==> config.mk <==
export PLATFORM = asap7
export DESIGN_NAME = uart_tx_arbiter_flat
export DESIGN_NICKNAME = d
export VERILOG_FILES = /design/src/rtl/uart_pkg.sv /design/src/rtl/uart_tx_arbiter_if.sv /design/src/rtl/uart_rr_pick.sv /design/src/rtl/uart_tx_arbiter.sv /design/src/flat_wrapper.sv
export SDC_FILE = /design/constraint.sdc
export NUM_CORES = 1
export LEC_CHECK = 0
export BUFFER_PORTS_ARGS = -buffer_cell BUFx2_ASAP7_75t_R
export CORE_ASPECT_RATIO = 0.6
export CORE_UTILIZATION = 50
export CORNER = BC
export DETAILED_ROUTE_END_ITERATION = 7
export HOLD_SLACK_MARGIN = 10.0
export PLACE_DENSITY = 0.86
export SYNTH_ARGS = -nofsm -noshare
export SYNTH_HDL_FRONTEND = slang
export SYNTH_SLANG_ARGS = --single-unit
export TNS_END_PERCENT = 20
==> constraint.sdc <==
# times in ps, capacitances in fF
create_clock -name clk -period 542 [get_ports clk]
set_input_delay 54.2 -clock clk [delete_from_list [all_inputs] [get_ports clk]]
set_output_delay 54.2 -clock clk [all_outputs]
set_load 5 [all_outputs]
==> src/rtl/uart_pkg.sv <==
// Shared definitions for the UART transmit path.
//   UART_DATA_W : default byte width, shared with the uart block
//   arb_state_t : arbiter state encoding (ST_IDLE, ST_LAUNCH, ST_WAIT)
//   rr_next     : round-robin successor of an index, wrapping at n
package uart_pkg;

  localparam int UART_DATA_W = 8;

  typedef enum logic [1:0] {
    ST_IDLE   = 2'd0,
    ST_LAUNCH = 2'd1,
    ST_WAIT   = 2'd2
  } arb_state_t;

  function automatic int rr_next(input int idx, input int n);
    return (idx + 1 >= n) ? 0 : idx + 1;
  endfunction

endpackage

==> src/rtl/uart_tx_arbiter_if.sv <==
// Bundle between the requesters/uart pins and the transmit arbiter.
//   req, req_data      : per-requester level request and packed bytes
//   gnt                : one-hot grant pulse back to the requesters
//   uart_start/_txin   : start pulse and byte towards the uart
//   uart_txdone        : transmit-done from the uart
//   busy, done, err    : arbiter status
//   owner              : index of the current/last granted requester
// master = client/uart side, slave = arbiter side.
interface uart_tx_arbiter_if #(
  parameter int NREQ   = 4,
  parameter int DATA_W = 8
);

  logic [NREQ-1:0]         req;
  logic [NREQ*DATA_W-1:0]  req_data;
  logic [NREQ-1:0]         gnt;
  logic                    uart_start;
  logic [DATA_W-1:0]       uart_txin;
  logic                    uart_txdone;
  logic                    busy;
  logic                    done;
  logic                    err;
  logic [$clog2(NREQ)-1:0] owner;

  modport master (
    output req, req_data, uart_txdone,
    input  gnt, uart_start, uart_txin, busy, done, err, owner
  );

  modport slave (
    input  req, req_data, uart_txdone,
    output gnt, uart_start, uart_txin, busy, done, err, owner
  );

endinterface

==> src/rtl/uart_rr_pick.sv <==
// Combinational round-robin selector.
//   req    : request vector
//   ptr    : highest-priority index this round
//   winner : first set request at or after ptr, wrapping modulo NREQ
//   valid  : at least one request is set
module uart_rr_pick #(
  parameter int NREQ = 4
) (
  input  logic [NREQ-1:0]         req,
  input  logic [$clog2(NREQ)-1:0] ptr,
  output logic [$clog2(NREQ)-1:0] winner,
  output logic                    valid
);

  localparam int IW = $clog2(NREQ);

  logic [NREQ-1:0] rot;    // requests rotated so that bit 0 is req[ptr]
  logic [NREQ-1:0] first;  // lowest set bit of rot, one-hot
  logic [NREQ:0]   seen;   // any rot bit below position gi is set
  logic [IW-1:0]   off;
  logic [IW:0]     sum;

  assign seen[0] = 1'b0;

  for (genvar gi = 0; gi < NREQ; gi++) begin : g_rot
    logic [IW:0] pos;
    // One extra bit keeps ptr+gi exact before folding back into range;
    // this also covers NREQ values that are not powers of two.
    assign pos        = {1'b0, ptr} + (IW+1)'(gi);
    assign rot[gi]    = (pos >= (IW+1)'(NREQ)) ? req[IW'(pos - (IW+1)'(NREQ))]
                                               : req[IW'(pos)];
    assign first[gi]  = rot[gi] & ~seen[gi];
    assign seen[gi+1] = seen[gi] | rot[gi];
  end

  always_comb begin
    off = '0;
    for (int k = 0; k < NREQ; k++) begin
      if (first[k]) begin
        off = off | IW'(k);
      end
    end
  end

  assign sum    = {1'b0, ptr} + {1'b0, off};
  assign winner = (sum >= (IW+1)'(NREQ)) ? IW'(sum - (IW+1)'(NREQ)) : IW'(sum);
  assign valid  = seen[NREQ];

endmodule

==> src/rtl/uart_tx_arbiter.sv <==
// Round-robin sharing of one UART transmitter among NREQ requesters.
//   clk : system clock, rising edge
//   rst : synchronous active-high reset
//   bus : uart_tx_arbiter_if slave modport (requests, grants, uart pins,
//         status and owner)
// Flow: IDLE picks a winner and latches its byte, LAUNCH issues the start
// pulse and grant for one cycle, WAIT holds the byte until a rising edge of
// uart_txdone (done) or until the watchdog expires (err). Every output is
// registered.
module uart_tx_arbiter
  import uart_pkg::*;
#(
  parameter int NREQ    = 4,
  parameter int DATA_W  = UART_DATA_W,
  parameter int TIMEOUT = 2048
) (
  input logic              clk,
  input logic              rst,
  uart_tx_arbiter_if.slave bus
);

  localparam int IW = $clog2(NREQ);
  localparam int CW = $clog2(TIMEOUT);

  arb_state_t        state_reg;
  logic [IW-1:0]     ptr_reg;
  logic [IW-1:0]     owner_reg;
  logic [DATA_W-1:0] txin_reg;
  logic [NREQ-1:0]   gnt_reg;
  logic              start_reg;
  logic              busy_reg;
  logic              done_reg;
  logic              err_reg;
  logic              txdone_q_reg;
  logic [CW-1:0]     cnt_reg;

  logic [IW-1:0]     pick_winner;
  logic              pick_valid;
  logic              txdone_rise;
  logic [DATA_W-1:0] req_bytes [NREQ];

  for (genvar gi = 0; gi < NREQ; gi++) begin : g_bytes
    assign req_bytes[gi] = bus.req_data[gi*DATA_W +: DATA_W];
  end

  uart_rr_pick #(
    .NREQ (NREQ)
  ) u_pick (
    .req    (bus.req),
    .ptr    (ptr_reg),
    .winner (pick_winner),
    .valid  (pick_valid)
  );

  // txdone_q_reg is sampled every cycle, so a level already high when WAIT
  // is entered never looks like a rise.
  assign txdone_rise = bus.uart_txdone & ~txdone_q_reg;

  always_ff @(posedge clk) begin
    if (rst) begin
      state_reg    <= ST_IDLE;
      ptr_reg      <= '0;
      owner_reg    <= '0;
      txin_reg     <= '0;
      gnt_reg      <= '0;
      start_reg    <= 1'b0;
      busy_reg     <= 1'b0;
      done_reg     <= 1'b0;
      err_reg      <= 1'b0;
      txdone_q_reg <= 1'b0;
      cnt_reg      <= '0;
    end else begin
      txdone_q_reg <= bus.uart_txdone;
      // Pulse outputs default low; each state raises only what it needs.
      start_reg    <= 1'b0;
      gnt_reg      <= '0;
      done_reg     <= 1'b0;
      err_reg      <= 1'b0;

      case (state_reg)
        ST_IDLE: begin
          if (pick_valid) begin
            state_reg <= ST_LAUNCH;
            owner_reg <= pick_winner;
            txin_reg  <= req_bytes[pick_winner];
            start_reg <= 1'b1;
            gnt_reg   <= NREQ'(1) << pick_winner;
            busy_reg  <= 1'b1;
          end
        end

        ST_LAUNCH: begin
          state_reg <= ST_WAIT;
          ptr_reg   <= IW'(rr_next(int'(owner_reg), NREQ));
          cnt_reg   <= '0;
        end

        ST_WAIT: begin
          // A rise on the expiry edge still counts as a normal completion.
          if (txdone_rise) begin
            state_reg <= ST_IDLE;
            busy_reg  <= 1'b0;
            done_reg  <= 1'b1;
          end else if (cnt_reg == CW'(TIMEOUT - 1)) begin
            state_reg <= ST_IDLE;
            busy_reg  <= 1'b0;
            err_reg   <= 1'b1;
          end else begin
            cnt_reg <= cnt_reg + 1'b1;
          end
        end

        default: begin
          state_reg <= ST_IDLE;
          busy_reg  <= 1'b0;
        end
      endcase
    end
  end

  assign bus.gnt        = gnt_reg;
  assign bus.uart_start = start_reg;
  assign bus.uart_txin  = txin_reg;
  assign bus.busy       = busy_reg;
  assign bus.done       = done_reg;
  assign bus.err        = err_reg;
  assign bus.owner      = owner_reg;

endmodule

==> src/flat_wrapper.sv <==
// flat-port wrapper written by rule: the top's interface ports become plain ports
module uart_tx_arbiter_flat import uart_pkg::*;
#(
  parameter int NREQ    = 4,
  parameter int DATA_W  = UART_DATA_W,
  parameter int TIMEOUT = 2048
)
  (clk, rst, bus_req, bus_req_data, bus_uart_txdone, bus_gnt, bus_uart_start, bus_uart_txin, bus_busy, bus_done, bus_err, bus_owner);
  uart_tx_arbiter_if #(.NREQ(NREQ), .DATA_W(DATA_W)) bus_i ();
  input logic clk;
  input logic rst;
  input wire logic [$bits(bus_i.req)-1:0] bus_req;
  input wire logic [$bits(bus_i.req_data)-1:0] bus_req_data;
  input wire logic [$bits(bus_i.uart_txdone)-1:0] bus_uart_txdone;
  output wire logic [$bits(bus_i.gnt)-1:0] bus_gnt;
  output wire logic [$bits(bus_i.uart_start)-1:0] bus_uart_start;
  output wire logic [$bits(bus_i.uart_txin)-1:0] bus_uart_txin;
  output wire logic [$bits(bus_i.busy)-1:0] bus_busy;
  output wire logic [$bits(bus_i.done)-1:0] bus_done;
  output wire logic [$bits(bus_i.err)-1:0] bus_err;
  output wire logic [$bits(bus_i.owner)-1:0] bus_owner;
  assign bus_i.req = bus_req;
  assign bus_i.req_data = bus_req_data;
  assign bus_i.uart_txdone = bus_uart_txdone;
  assign bus_gnt = bus_i.gnt;
  assign bus_uart_start = bus_i.uart_start;
  assign bus_uart_txin = bus_i.uart_txin;
  assign bus_busy = bus_i.busy;
  assign bus_done = bus_i.done;
  assign bus_err = bus_i.err;
  assign bus_owner = bus_i.owner;
  uart_tx_arbiter #(.NREQ(NREQ), .DATA_W(DATA_W), .TIMEOUT(TIMEOUT)) u_core (.clk(clk), .rst(rst), .bus(bus_i));
endmodule
### Yosys cells after proc, flatten, opt, wreduce, memory -nomap -nowiden

Cells that the tools add are included.

* $add $sub $neg: 11
* magnitude comparators: 15
* eq/ne operators: 7
* shift operators: 1
* mux-type cells: 42
* bitwise operators: 16
* reductions and logical operators: 10

Operator list (number)
* less-than comparator 2 x 3 -> 1 bit, second input constant: 8
* two-way mux 11 bit: 2
* case mux 11 bit (2 select lines): 1
* two-way mux 1 bit: 19
* greater-or-equal comparator 3 bit, second input constant: 6
* binary-select mux 1 bit (select 2 bit): 8
* binary-select mux 8 bit (select 2 bit): 1
* two-way mux 8 bit: 2
* two-way mux 2 bit: 7
* adder 11 x 1 -> 11 bit, second input constant: 1
* == test 11 bit, second input constant: 1
* subtractor 2 x 1 -> 2 bit, second input constant: 5
* NOT 1 bit: 8
* adder 2 x 1 -> 3 bit, second input constant: 2
* adder 2 x 2 -> 3 bit, second input constant: 2
* case mux 2 bit (3 select lines): 1
* AND reduction 3 bit: 2
* OR reduction 3 bit: 2
* AND 1 bit: 4
* != test 2 bit, second input constant: 2
* AND reduction 2 bit: 2
* OR reduction 2 bit: 2
* << shifter 1 x 2 -> 4 bit, first input constant: 1
* adder 2 x 2 -> 3 bit: 1
* other kinds (10): 12

* register bits after elaboration: 34
* input bits: 39
* logic and storage cells: 113

### Logic depth before layout (Yosys ltp)

Gate-level depths: netlist of run 1.

* word-level depth: 17
* mapped depth: 9
* mapped depth without buffers: 6

### Cells and area by module

A second synthesis of run 1 with hierarchy kept.

* cells, all modules: 231
* area total of the unflattened synthesis: 26.988 um^2

By module, submodules not included
* uart_tx_arbiter: times used 1, cells an instance 213, area each 25.413 um^2, seq. area each 9.914 um^2
* uart_rr_pick: times used 1, cells an instance 18, area each 1.575 um^2, seq. area each 0.000 um^2

### Worst setup path after synthesis of run 1

OpenSTA, ideal clock, no wires.

* path type: in2reg
* start: input bus_req[2]
* end: register u_core.txin_reg[0] (netlist: u_core.bus.uart_txin[0])
* setup time: 10.1 ps
* data arrival time: 203.1 ps
* path slack: 328.7 ps
* cell stages on the path: 9
* buffers on the path: 3
* cell sequence: BUFx6f NOR3x1 OR3x1 OA21x2 BUFx6f BUFx6f AND3x1 AO21x1 AO222x2

* word-level cells in the longest chain between the ends: 15
* elaborated cells on any way between the ends: 41
* classes of those cells: 2 x add/sub; 1 x order compare; 27 x mux; 10 x bitwise; 1 x reduce/logical

RTL lines
* start: declaration: line flat_wrapper.sv:12 `input wire logic [$bits(bus_i.req)-1:0] bus_req;`
* binary-select mux 1 bit (select 2 bit) (on tied branches): line uart_rr_pick.sv:31, uart_rr_pick.sv:30
* two-way mux 1 bit (on tied branches): line uart_rr_pick.sv:31, uart_rr_pick.sv:30
* two-way mux 1 bit: line uart_rr_pick.sv:30 `assign rot[gi] = (pos >= (IW+1)'(NREQ)) ? req[IW'(pos - (IW+1)'(NREQ))]`
* NOT 1 bit or OR 1 bit (tied branches): line uart_rr_pick.sv:32, uart_rr_pick.sv:33
* AND 1 bit, or another cell as far along: line uart_rr_pick.sv:32 `assign first[gi] = rot[gi] & ~seen[gi];`
* two-way mux 1 bit, or another cell as far along: line uart_rr_pick.sv:39 `if (first[k]) begin`
* two-way mux 2 bit or AND 1 bit (tied branches): line uart_rr_pick.sv:39, uart_rr_pick.sv:32
* two-way mux 2 bit: line uart_rr_pick.sv:39
* adder 2 x 2 -> 3 bit: line uart_rr_pick.sv:45 `assign sum = {1'b0, ptr} + {1'b0, off};`
* greater-or-equal comparator 3 bit or subtractor 2 x 1 -> 2 bit (tied branches): line uart_rr_pick.sv:46 `assign winner = (sum >= (IW+1)'(NREQ)) ? IW'(sum - (IW+1)'(NREQ)) : IW'(sum);`
* two-way mux 2 bit: line uart_rr_pick.sv:46
* NOT 2 -> 3 bit (implied by the code): line uart_tx_arbiter.sv:85 `txin_reg <= req_bytes[pick_winner];`
* binary-select mux 8 bit (select 2 bit): line uart_tx_arbiter.sv:85
* two-way mux 8 bit (implied by the code) (2 in series): line uart_tx_arbiter.sv:85
* end signal: assignment: line uart_tx_arbiter.sv:85
* end: declaration: line uart_tx_arbiter.sv:28 `logic [DATA_W-1:0] txin_reg;`

Parallel ways exist; a longest one is shown, timed or not. The select of a mux whose other input is x is not followed.
A chain may end at the register's enable or synchronous reset.

### Final worst setup path of run 1

* start: register u_core.ptr_reg[0]
* end: register u_core.txin_reg[6] (netlist: u_core.bus.uart_txin[6])

* word-level cells in the longest chain between the ends: 17
* elaborated cells on any way between the ends: 52
* classes of those cells: 9 x add/sub; 5 x order compare; 27 x mux; 10 x bitwise; 1 x reduce/logical

RTL lines
* start: declaration: line uart_tx_arbiter.sv:26 `logic [IW-1:0] ptr_reg;`
* start signal: assignment: line uart_tx_arbiter.sv:94 `ptr_reg <= IW'(rr_next(int'(owner_reg), NREQ));`
* adder 2 x 1 -> 3 bit: line uart_rr_pick.sv:29 `assign pos = {1'b0, ptr} + (IW+1)'(gi);`
* subtractor 2 x 1 -> 2 bit: line uart_rr_pick.sv:30
* binary-select mux 1 bit (select 2 bit): line uart_rr_pick.sv:30
* two-way mux 1 bit (implied by the code): line uart_rr_pick.sv:30
* two-way mux 1 bit: line uart_rr_pick.sv:30
* OR 1 bit: line uart_rr_pick.sv:33 `assign seen[gi+1] = seen[gi] | rot[gi];`
* OR 1 bit or NOT 1 bit (tied branches): line uart_rr_pick.sv:33, uart_rr_pick.sv:32
* NOT 1 bit or AND 1 bit (tied branches): line uart_rr_pick.sv:32
* AND 1 bit or two-way mux 2 bit (tied branches): line uart_rr_pick.sv:32, uart_rr_pick.sv:39
* two-way mux 2 bit: line uart_rr_pick.sv:39
* adder 2 x 2 -> 3 bit: line uart_rr_pick.sv:45
* greater-or-equal comparator 3 bit or subtractor 2 x 1 -> 2 bit (tied branches): line uart_rr_pick.sv:46
* two-way mux 2 bit: line uart_rr_pick.sv:46
* NOT 2 -> 3 bit (implied by the code): line uart_tx_arbiter.sv:85
* binary-select mux 8 bit (select 2 bit): line uart_tx_arbiter.sv:85
* two-way mux 8 bit (implied by the code) (2 in series): line uart_tx_arbiter.sv:85

Parallel ways exist; a longest one is shown, timed or not. The select of a mux whose other input is x is not followed.

==> results of run 1 <==
-- power by group through the flow --
stage          combinational, mW  sequential, mW  clock, mW
5_1_grt                   0.0895           0.113     0.0744
6_report                  0.0863           0.112     0.0717
4_1_cts                   0.0860           0.112     0.0718
3_3_place_gp              0.0848           0.116          0
2_1_floorplan             0.0707           0.114          0
3_5_place_dp              0.0858           0.116          0
-- stage by stage --
stage	utilization [%]	setup WS [ps]	hold slack, ps	power, mW	cell area (µm²)
after global placement	61.9	302	37.1	0.201	31.6
after global routing	63.7	301	23.4	0.277	32.5
after detailed placement	61.9	295	38.3	0.202	31.6
final	63.7	306	24.5	0.270	32.5
after floorplan	-	329	36.3	0.185	27.1
after CTS	63.7	314	24.0	0.270	32.5
-- metal layers --
layer | vias to the layer above | track usage (%) | share of wire, %
M5 | 0 | 3.27 | 5.0
M3 | 190 | 13.1 | 41
M1 | 890 | - | -
M7 | - | 0 | 0
M6 | 0 | 0 | 0
M4 | 40 | 3.77 | 14
M2 | 1096 | 19.0 | 41
-- cell usage in the layout (no fill, tap or decap), types with 8 or more instances in the layout --
master,netlist,final
NAND2x1,8,8
OA211x2,9,9
OA21x2,17,17
NOR2x1,8,8
BUFx2,3,61
AND3x1,26,26
AO21x1,16,16
INVx1,33,33
DFFHQNx1,34,34
OR4x1,12,12
AND2x2,17,17
-- worst max-delay path: stages (launching register included) --
cell,delay [ps]
DFFHQNx1,57
INVx1,20
OAI22x1,18
NAND2x1,37
NAND2x1,51
AO21x1,21
AO222x2,18
-- area by class of cell --
class	instances	area, µm²	share of cell area [%]
clock inverters	1	0.0729	0.224
flip-flops and latches	34	9.91	30.5
multi-input cells	148	15.0	46.1
inverters	33	1.44	4.44
repair buffers	56	4.08	12.6
clock buffers	7	0.831	2.56
well taps	40	1.17	3.59
-- path summary, 6_finish.rpt --
| check | startpoint | endpoint | slack, ps | cells after the start |
|---|---|---|---|---|
| worst max-delay path | u_core.ptr_reg[0] | u_core.bus.uart_txin[6] | 306 | 6 |
| worst min-delay path | rst | u_core.state_reg[1] | 24 | 2 |
| worst max register to register | u_core.ptr_reg[0] | u_core.bus.uart_txin[6] | 306 | 6 |
| worst min register to register | u_core.cnt_reg[10] | u_core.cnt_reg[10] | 38 | 1 |
-- cell families (layout without fill, tap and decap cells) --
logic type | Yosys count | after routing | synth area share, %
simple gates | 87 | 87 | 29.8
fa+ha+maj | 1 | 1 | 0.485
buf+inv | 40 | 97 | 8.08
compound gates | 56 | 56 | 22.7
xor+xnor | 4 | 4 | 2.37
flops | 34 | 34 | 36.6
==> impl_results.rst, run 1 <==
.. list-table::
   :header-rows: 1

   * - Metric
     - Value
   * - Netlist area before placement
     - about 27 µm²
   * - Synthesized area per cell
     - about 0.12 µm²
   * - DIE HEIGHT
     - 7.70 µm
   * - Remaining antenna violation count after routing
     - 0
   * - Required time at the endpoint of the critical path
     - between 500 and 600 ps
   * - Setup violations, final
     - 0
   * - Number of I/O port buffers
     - 56
   * - Synth Warn #
     - 1
   * - Max Clk Rate
     - around 4200 MHz
   * - Unrepaired setup endpoints after global routing
     - no
   * - CTS clock-pin slew for the worst setup and hold paths
     - 25 ps
   * - CP arrival
     - 267 ps
   * - Count of pins on the block boundary
     - 57
   * - Routed WL
     - roughly 560 µm
   * - Fin. Hold Viols
     - 0
   * - Pwr/cell area
     - between 8000 and 9000 nW/µm²
   * - Net Count, Synth
     - between 200 and 300
   * - Weighted congestion at the end of routability-driven global placement
     - approximately 0.57
   * - Cts bufs inserted
     - 5
   * - Number of antenna cells inserted
     - 0
   * - Final clock period utilization by the worst path
     - between 40% and 50%
   * - Number of synthesized register bits
     - 34
   * - Worst setup skew after layout
     - approximately 3.7 ps
   * - First-pass GRT wire length
     - just over 900 µm
   * - Layout-stage area growth over the synthesis result
     - 20.0%
   * - Kind of start point of the critical path
     - flop
   * - Critical path capture point type
     - flop
   * - Number of non-filler instances in the completed layout
     - ~320
   * - Vias post-DR
     - roughly 2200
   * - Sequential share of the synthesized area
     - a little over a third
   * - Post-synth cell types
     - 28
   * - Wl on M2
     - approximately 230 µm
   * - Combinational share of power
     - 32.0%
   * - Number of H-tree levels
     - 2
   * - Min Tclk post-route
     - roughly 240 ps
   * - Overflow after GRT
     - 0
   * - Number of cells upsized or downsized after cts
     - 0
   * - Sum of net half-perimeters after detailed placement
     - ~440 µm
   * - Type of the setup path with the least slack
     - reg -> reg
   * - Via count of the first global-routing pass
     - ~2100
   * - Fraction of synthesis flops using an asynchronous set or reset pin
     - 0%
   * - Number of flip-flops under the largest register name
     - 11
   * - Leak Pwr
     - slightly above 20 nW
   * - IR Drop Worst-Case VDD
     - around 2.7 mV
   * - CTS tree
     - built
   * - Largest net degree at the start of global routing
     - 20
   * - Top cells by instance count after synthesis
     - DFFHQNx1 (34), INVx1 (33), AND3x1 (26), AND2x2 (17), OA21x2 (17)
   * - Die W
     - roughly 12 µm
   * - Clock latency on the worst-skew pair
     - roughly 39 ps
   * - Inst Count DP
     - approximately 310
   * - Slew at the pin with the worst max-slew slack
     - 108 ps
   * - Maximum fanout count along the critical path
     - 19
   * - Number of buffers added to fix hold violations after cts
     - 0
   * - Prevailing post-synth register cell
     - DFFHQNx1
   * - Starting utilization of the core area
     - between 50% and 60%
   * - Clock share of power
     - between 20% and 30%
   * - Buffer depth of the longest clock path
     - 2
   * - Initial DRT Pass Iterations
     - 4
   * - Synth Instances
     - around 220
   * - Worst slew slack as a fraction of its limit
     - between 60% and 70%
   * - Fill count
     - between 200 and 300
   * - Pint
     - approximately 0.18 mW
   * - Type of the worst min-delay path
     - in -> reg
   * - Run status
     - finished, final reports clean
   * - Area fraction of the dominant cell type after synthesis
     - between 30% and 40%
   * - Post-synth top area cell
     - DFFHQNx1
   * - Fraction of layout cells with a size suffix above 1
     - between 40% and 50%
   * - Overall routing resource usage
     - around 7.9%
   * - Setup_tns
     - 0 ps
   * - Total of max-cap violations
     - 0
   * - Setup fix buffers added after clock tree synthesis
     - 0
   * - Routed wire length on M4
     - ~76 µm
   * - CTS root buffer
     - BUFx2
   * - Total M3 wirelength after detailed routing
     - 225 µm
   * - Overall die area
     - 88.6 µm²
   * - Most area-consuming cells after synthesis
     - DFFHQNx1 (37%), AND3x1 (8.4%), OA21x2 (6.4%), AND2x2 (5.5%), INVx1 (5.3%)
   * - Layout net count
     - roughly 320
   * - Iteration-0 DRC Markers
     - 96
   * - Routed length per instance
     - 1.74 µm
   * - Placeable core region
     - 51.0 µm²
   * - Count of clock tree sinks
     - 34
   * - Count of pins over their slew limit
     - 0
   * - Site Rows
     - 20
   * - Proportion of total power due to net switching
     - between 30% and 40%
   * - # DRC
     - 0
   * - Total net switching power
     - approximately 0.086 mW
   * - Fraction of power consumed by sequential logic
     - just over 40%
   * - Most frequent cell after synthesis
     - DFFHQNx1
   * - Via-per-instance ratio
     - between 6 and 7
No activity file was read; power rests on OpenSTA's default activity.
==> run 2, diff against run 1 <==
clock period = 235 ps   (was 542 ps; I/O delays follow)
==> run 2 against run 1 <==
Effect of this change: maximum frequency rose by 10%; critical path type unchanged; largest cell class unchanged; highest routed layer unchanged; clock power rose by 52%; critical path depth did not move.
==> impl_results.rst, run 2 (same netlist as run 1, synthesis figures left out) <==
.. list-table::
   :header-rows: 1

   * - Metric
     - Value
   * - Run status
     - finished, final reports clean (unchanged)
   * - Fraction of layout cells with a size suffix above 1
     - 44.2% (was 43.0%)
   * - Leak Pwr
     - 20.4 nW (was 20.3 nW)
   * - Starting utilization of the core area
     - 53.1% (unchanged)
   * - Worst setup slack before clock tree synthesis
     - 18.8 ps (was 295 ps)
   * - Endpoint of the worst hold-timing path
     - u_core.bus.uart_txin[3] (was u_core.state_reg[1])
   * - First-pass GRT wire length
     - 895 µm (was 913 µm)
   * - Inst Count DP
     - 315 (was 311)
   * - Number of H-tree levels
     - 2 (unchanged)
   * - Setup_tns
     - 0 ps (unchanged)
   * - Max Used Layer
     - M5 (unchanged)
   * - Buffer depth of the longest clock path
     - 2 (unchanged)
   * - Remaining antenna violation count after routing
     - 0 (unchanged)
   * - Final Worst Setup Slack
     - 21.4 ps (was 306 ps)
   * - Total chip power
     - 0.571 mW (was 0.270 mW)
   * - Cts bufs inserted
     - 5 (unchanged)
   * - Biggest cell delay along the critical path
     - 54 ps (was 57 ps)
   * - Largest net degree at the start of global routing
     - 20 (unchanged)
   * - Most common library cell in the layout ignoring fill and taps
     - BUFx2 (unchanged)
   * - Worst slew slack as a fraction of its limit
     - 80.7% (was 66.1%)
   * - Capture point of the worst reg-to-reg path
     - u_core.bus.uart_txin[3] (was u_core.bus.uart_txin[6])
   * - Post-placement cell area
     - 31.9 µm² (was 31.6 µm²)
   * - Weighted congestion at the end of routability-driven global placement
     - 0.564 (was 0.569)
   * - Clock latency on the worst-skew pair
     - 38 ps (was 39 ps)
   * - Overall routing resource usage
     - 7.84% (was 7.93%)
   * - Number of antenna cells inserted
     - 0 (unchanged)
   * - Layout-stage area growth over the synthesis result
     - 20.8% (was 20.0%)
   * - Number of I/O port buffers
     - 56 (unchanged)
   * - Via-per-instance ratio
     - 6.78 (was 6.95)
   * - Slew at the pin with the worst max-slew slack
     - 61.6 ps (was 108 ps)
   * - Overall die area
     - 88.6 µm² (unchanged)
   * - Worst Hold Path Cells
     - 3 (was 2)
   * - Placeable core region
     - 51.0 µm² (unchanged)
   * - Count of clock tree sinks
     - 34 (unchanged)
   * - Max Clk Rate
     - 4680 MHz (was 4250 MHz)
   * - Type of the worst min-delay path
     - in -> reg (unchanged)
   * - IR Drop Worst-Case VDD
     - 5.43 mV (was 2.68 mV)
   * - Number of flip-flops under the largest register name
     - 11 (unchanged)
   * - CTS root buffer
     - BUFx2 (unchanged)
   * - Kind of start point of the critical path
     - flop (unchanged)
   * - Pwr/cell area
     - 17500 nW/µm² (was 8320 nW/µm²)
   * - Routed WL
     - 547 µm (was 555 µm)
   * - Unrepaired setup endpoints after global routing
     - no (unchanged)
   * - Vias post-DR
     - 2204 (was 2216)
   * - Sum of net half-perimeters after detailed placement
     - 443 µm (was 441 µm)
   * - Worst setup skew after layout
     - 2.71 ps (was 3.68 ps)
   * - Maximum fanout count along the critical path
     - 19 (unchanged)
   * - Fin. Hold Viols
     - 0 (unchanged)
   * - Count of pins over their slew limit
     - 0 (unchanged)
   * - Wl on M2
     - 222 µm (was 225 µm)
   * - Min Tclk post-route
     - 214 ps (was 236 ps)
   * - Type of the setup path with the least slack
     - reg -> reg (unchanged)
   * - Critical path capture point type
     - flop (unchanged)
   * - Via count of the first global-routing pass
     - 2099 (was 2093)
   * - Overflow after GRT
     - 0 (unchanged)
   * - CTS clock-pin slew for the worst setup and hold paths
     - 22 ps (was 25 ps)
   * - Routed length per instance
     - 1.68 µm (was 1.74 µm)
   * - Final clock period utilization by the worst path
     - 90.9% (was 43.5%)
   * - CP arrival
     - 251 ps (was 267 ps)
   * - Layout net count
     - 325 (was 317)
   * - Routed wire length on M4
     - 77 µm (was 76 µm)
   * - Worst R2R Setup Slack
     - 21 ps (was 306 ps)
   * - # DRC
     - 0 (unchanged)
   * - Commonest cells after routing, fill and taps aside
     - BUFx2 (65), DFFHQNx1 (34), INVx1 (33), AND3x1 (26) (was BUFx2 (61), DFFHQNx1 (34), INVx1 (33), AND3x1 (26))
   * - Number of non-filler instances in the completed layout
     - 325 (was 319)
   * - Final core utilization
     - 64.1% (was 63.7%)
   * - Reg2reg path depth
     - 6 (unchanged)
   * - Cell-by-cell trace of the critical path
     - NAND2x1 > OA21x2 > OA21x2 > NAND2x1 > AO21x1 > AO222x2 (was INVx1 > OAI22x1 > NAND2x1 > NAND2x1 > AO21x1 > AO222x2)
   * - Total of max-cap violations
     - 0 (unchanged)
   * - DIE HEIGHT
     - 7.70 µm (unchanged)
   * - Required time at the endpoint of the critical path
     - 272 ps (was 574 ps)
   * - Setup violations, final
     - 0 (unchanged)
   * - Worst hold slack across all endpoints
     - 13.8 ps (was 24.5 ps)
   * - Area of all placed cells without fillers
     - 32.7 µm² (was 32.5 µm²)
   * - Site Rows
     - 20 (unchanged)
   * - Total M3 wirelength after detailed routing
     - 216 µm (was 225 µm)
   * - Critical R2R Launch
     - u_core.ptr_reg[0] (unchanged)
   * - Iteration-0 DRC Markers
     - 74 (was 96)
   * - CTS tree
     - built (unchanged)
   * - Initial DRT Pass Iterations
     - 4 (unchanged)
   * - Launch point of the worst path
     - u_core.ptr_reg[0] (unchanged)
   * - Fill count
     - 260 (was 270)
   * - Die W
     - 11.5 µm (unchanged)
   * - Count of pins on the block boundary
     - 57 (unchanged)
   * - Min-delay src
     - bus_req_data[19] (was rst)
   * - Worst path slowest cell
     - DFFHQNx1 (unchanged)
## run 2: final cells by class
type	count	area (µm²)	area share, %
multi-input cells	148	15.0	45.8
inverters	33	1.44	4.41
clock buffers	6	0.481	1.47
flip-flops and latches	34	9.91	30.3
repair buffers	64	4.72	14.4
well taps	40	1.17	3.57
## run 2: metal layers
layer / vias up / GRT usage [%]
M1: 904 / -
M6: 0 / 0
M2: 1086 / 19.1
M4: 38 / 3.23
M3: 176 / 12.5
M7: - / 0
M5: 0 / 4.11
## run 2: what timing repair did
action	CTS	global route
setup buffers	0	0
hold buffers	3	1
hold endpoints to repair	2	1
resized for setup	0	0
## run 2: where the power goes
part | internal [mW] | switching, mW
logic | 0.0962 | 0.109
registers | 0.245 | 0.0111
clock network | 0.0390 | 0.0700
total | 0.381 | 0.191
## run 2: worst max path at each step
stage / endpoint / slack, ps
final: u_core.bus.uart_txin[3] / 21
after global routing: u_core.bus.uart_txin[3] / 17
after CTS: u_core.bus.uart_txin[3] / 25
after detailed placement: u_core.bus.uart_txin[1] / 19
after global placement: u_core.bus.uart_txin[6] / 22
after floorplan: u_core.cnt_reg[2] / 28
## run 2: critical path: cells and delay by family (launching register included)
kind,cells,cell delay (ps)
AO/OA/AOI/OAI,4,107
flip-flops,1,54
AND/OR/NAND/NOR,2,51
==> run 3, diff against run 2 <==
BUFFER_PORTS_ARGS = -buffer_cell BUFx3_ASAP7_75t_R   (was -buffer_cell BUFx2_ASAP7_75t_R)
SLEW_MARGIN = 20   (was not set)
==> run 3 against run 2 <==
Effect of this change: maximum frequency shrank 1.4%; count of clock-buffer cells in the layout is the same; register-to-register slack lost 3 ps; final cell count is the same; core utilization grew 1.6 points; global-route usage grew 0.39 points; critical path type unchanged; critical endpoint unchanged; largest cell class unchanged; largest power group unchanged; highest routed layer unchanged.
==> impl_results.rst, run 3 (same netlist as run 1, synthesis figures left out) <==
.. list-table::
   :header-rows: 1

   * - Metric
     - Value
   * - Overall routing resource usage
     - 8.24% (was 7.84%)
   * - Vias post-DR
     - 2250 (was 2204)
   * - Kind of start point of the critical path
     - flop (unchanged)
   * - Type of the worst min-delay path
     - in -> reg (unchanged)
   * - Fill count
     - 302 (was 260)
   * - Required time at the endpoint of the critical path
     - 272 ps (about the same)
   * - Count of clock tree sinks
     - 34 (unchanged)
   * - CP arrival
     - 254 ps (was 251 ps)
   * - Setup violations, final
     - 0 (unchanged)
   * - Number of buffers added to fix hold violations after cts
     - 4 (was 3)
   * - Setup_tns
     - 0 ps (unchanged)
   * - Sum of net half-perimeters after detailed placement
     - 444 µm (was 443 µm)
   * - # DRC
     - 0 (unchanged)
   * - Total chip power
     - 0.583 mW (was 0.571 mW)
   * - Initial DRT Pass Iterations
     - 4 (unchanged)
   * - DIE HEIGHT
     - 7.70 µm (unchanged)
   * - Clock latency on the worst-skew pair
     - 37 ps (was 38 ps)
   * - Number of flip-flops under the largest register name
     - 11 (unchanged)
   * - Wl on M2
     - 231 µm (was 222 µm)
   * - Via count of the first global-routing pass
     - 2093 (was 2099)
   * - Pwr/cell area
     - 17400 nW/µm² (was 17500 nW/µm²)
   * - Capture point of the worst reg-to-reg path
     - u_core.bus.uart_txin[3] (unchanged)
   * - First-pass GRT wire length
     - 940 µm (was 895 µm)
   * - Leak Pwr
     - 21.7 nW (was 20.4 nW)
   * - Largest net degree at the start of global routing
     - 20 (unchanged)
   * - Number of cells upsized or downsized after cts
     - 0 (unchanged)
   * - Worst setup path endpoint
     - u_core.bus.uart_txin[3] (unchanged)
   * - Overall die area
     - 88.6 µm² (unchanged)
   * - Slew at the pin with the worst max-slew slack
     - 61.9 ps (was 61.6 ps)
   * - Worst slew slack as a fraction of its limit
     - 80.6% (was 80.7%)
   * - Worst path slowest cell
     - DFFHQNx1 (unchanged)
   * - Die W
     - 11.5 µm (unchanged)
   * - Commonest cells after routing, fill and taps aside
     - BUFx3 (60), DFFHQNx1 (34), INVx1 (33), AND3x1 (26) (was BUFx2 (65), DFFHQNx1 (34), INVx1 (33), AND3x1 (26))
   * - Maximum fanout count along the critical path
     - 19 (unchanged)
   * - CP bufs+invs
     - 0 (unchanged)
   * - Cts bufs inserted
     - 5 (unchanged)
   * - Max Clk Rate
     - 4620 MHz (was 4680 MHz)
   * - Final core utilization
     - 65.7% (was 64.1%)
   * - CTS root buffer
     - BUFx2 (unchanged)
   * - Routed wire length on M4
     - 76 µm (was 77 µm)
   * - Buffer depth of the longest clock path
     - 2 (unchanged)
   * - Area taken by flip-flops and latches
     - 9.91 µm² (unchanged)
   * - Final Worst Setup Slack
     - 18.4 ps (was 21.4 ps)
   * - Worst R2R Setup Slack
     - 18 ps (was 21 ps)
   * - Inst Count DP
     - 315 (unchanged)
   * - Reg2reg path depth
     - 6 (unchanged)
   * - Family with the most delay on the worst path
     - compound AO/OA/AOI/OAI gates (unchanged)
   * - Critical path capture point type
     - flop (unchanged)
   * - Number of I/O port buffers
     - 56 (unchanged)
   * - Layout net count
     - 325 (unchanged)
   * - Iteration-0 DRC Markers
     - 76 (was 74)
   * - Setup fix buffers added after clock tree synthesis
     - 0 (unchanged)
   * - Via-per-instance ratio
     - 6.92 (was 6.78)
   * - Count of pins on the block boundary
     - 57 (unchanged)
   * - Starting utilization of the core area
     - 53.1% (unchanged)
   * - Final clock period utilization by the worst path
     - 92.2% (was 90.9%)
   * - Number of H-tree levels
     - 2 (unchanged)
   * - Layout-stage area growth over the synthesis result
     - 23.8% (was 20.8%)
   * - Count of pins over their slew limit
     - 0 (unchanged)
   * - Routed WL
     - 564 µm (was 547 µm)
   * - Run status
     - finished, final reports clean (unchanged)
   * - Overflow after GRT
     - 0 (unchanged)
   * - CTS clock-pin slew for the worst setup and hold paths
     - 23 ps (was 22 ps)
   * - Number of antenna cells inserted
     - 0 (unchanged)
   * - Placeable core region
     - 51.0 µm² (unchanged)
   * - Critical R2R Launch
     - u_core.ptr_reg[0] (unchanged)
   * - Type of the setup path with the least slack
     - reg -> reg (unchanged)
   * - Number of non-filler instances in the completed layout
     - 325 (unchanged)
   * - Worst setup skew after layout
     - 2.56 ps (was 2.71 ps)
   * - Max Used Layer
     - M5 (unchanged)
   * - Number of cells on the critical path
     - 6 (unchanged)
   * - Fraction of layout cells with a size suffix above 1
     - 44.2% (unchanged)
   * - Site Rows
     - 20 (unchanged)
   * - Total M3 wirelength after detailed routing
     - 225 µm (was 216 µm)
   * - Unrepaired setup endpoints after global routing
     - no (unchanged)
   * - CTS tree
     - built (unchanged)
   * - Biggest cell delay along the critical path
     - 55 ps (was 54 ps)
   * - Launch point of the worst path
     - u_core.ptr_reg[0] (unchanged)
   * - Cell-by-cell trace of the critical path
     - NAND2x1 > OA21x2 > OA21x2 > NAND2x1 > AO21x1 > AO222x2 (unchanged)
   * - Weighted congestion at the end of routability-driven global placement
     - 0.558 (was 0.564)
   * - Min Tclk post-route
     - 217 ps (was 214 ps)
   * - Remaining antenna violation count after routing
     - 0 (unchanged)
   * - Fin. Hold Viols
     - 0 (unchanged)
   * - Total of max-cap violations
     - 0 (unchanged)
   * - Area occupied by multi-input gates
     - 15.0 µm² (unchanged)
   * - Worst setup slack before clock tree synthesis
     - 16.8 ps (was 18.8 ps)
   * - Most common library cell in the layout ignoring fill and taps
     - BUFx3 (was BUFx2)
   * - Routed length per instance
     - 1.74 µm (was 1.68 µm)
   * - IR Drop Worst-Case VDD
     - 5.69 mV (was 5.43 mV)
## run 3: cell types whose count changed in the layout (fill, tap and decap cells not counted)
cell   delta
BUFx2    -56
BUFx3    +56
## run 3: per-layer routing
metal	vias up	global-route usage (%)
M7	-	0
M1	904	-
M4	38	3.86
M3	177	13.4
M2	1131	19.9
M6	0	0
M5	0	3.62
## run 3: metrics by stage
step	area (µm²)	hold WS [ps]
finish	33.5	12.7
global route	33.5	11.6
CTS	33.5	12.0
detailed placement	32.7	34.1
global placement	32.7	34.1
floorplan	27.1	19.9
## run 3: worst min path at each step
stage                                start  cells after the start                      end  slack (ps)
after global placement                 rst                      2      u_core.state_reg[1]          34
after detailed placement               rst                      2      u_core.state_reg[1]          34
after global routing      bus_req_data[16]                      3  u_core.bus.uart_txin[0]          12
after floorplan                        rst                      1      u_core.state_reg[1]          20
final                     bus_req_data[19]                      3  u_core.bus.uart_txin[3]          13
after CTS                 bus_req_data[19]                      3  u_core.bus.uart_txin[3]          12
## run 3: final cells by class
class	count	share of cell area, %
Inverter	33	4.31
Timing Repair Buffer	64	16.5
Sequential cell	34	29.6
Tap cell	40	3.48
Multi-Input combinational cell	148	44.7
Clock buffer	6	1.44
## run 3: tightest hold or removal path: cells and delay by family
kind                   cells  cell delay, ps
buffers and inverters      1              10
AOI/OAI and AO/OA          2              30
## run 3: power by group
group,switching (mW),internal (mW),leakage (nW)
Clock,0.0691,0.0391,0.304
Combinational,0.112,0.107,15.9
Sequential,0.0107,0.245,5.54
Total,0.192,0.391,21.7
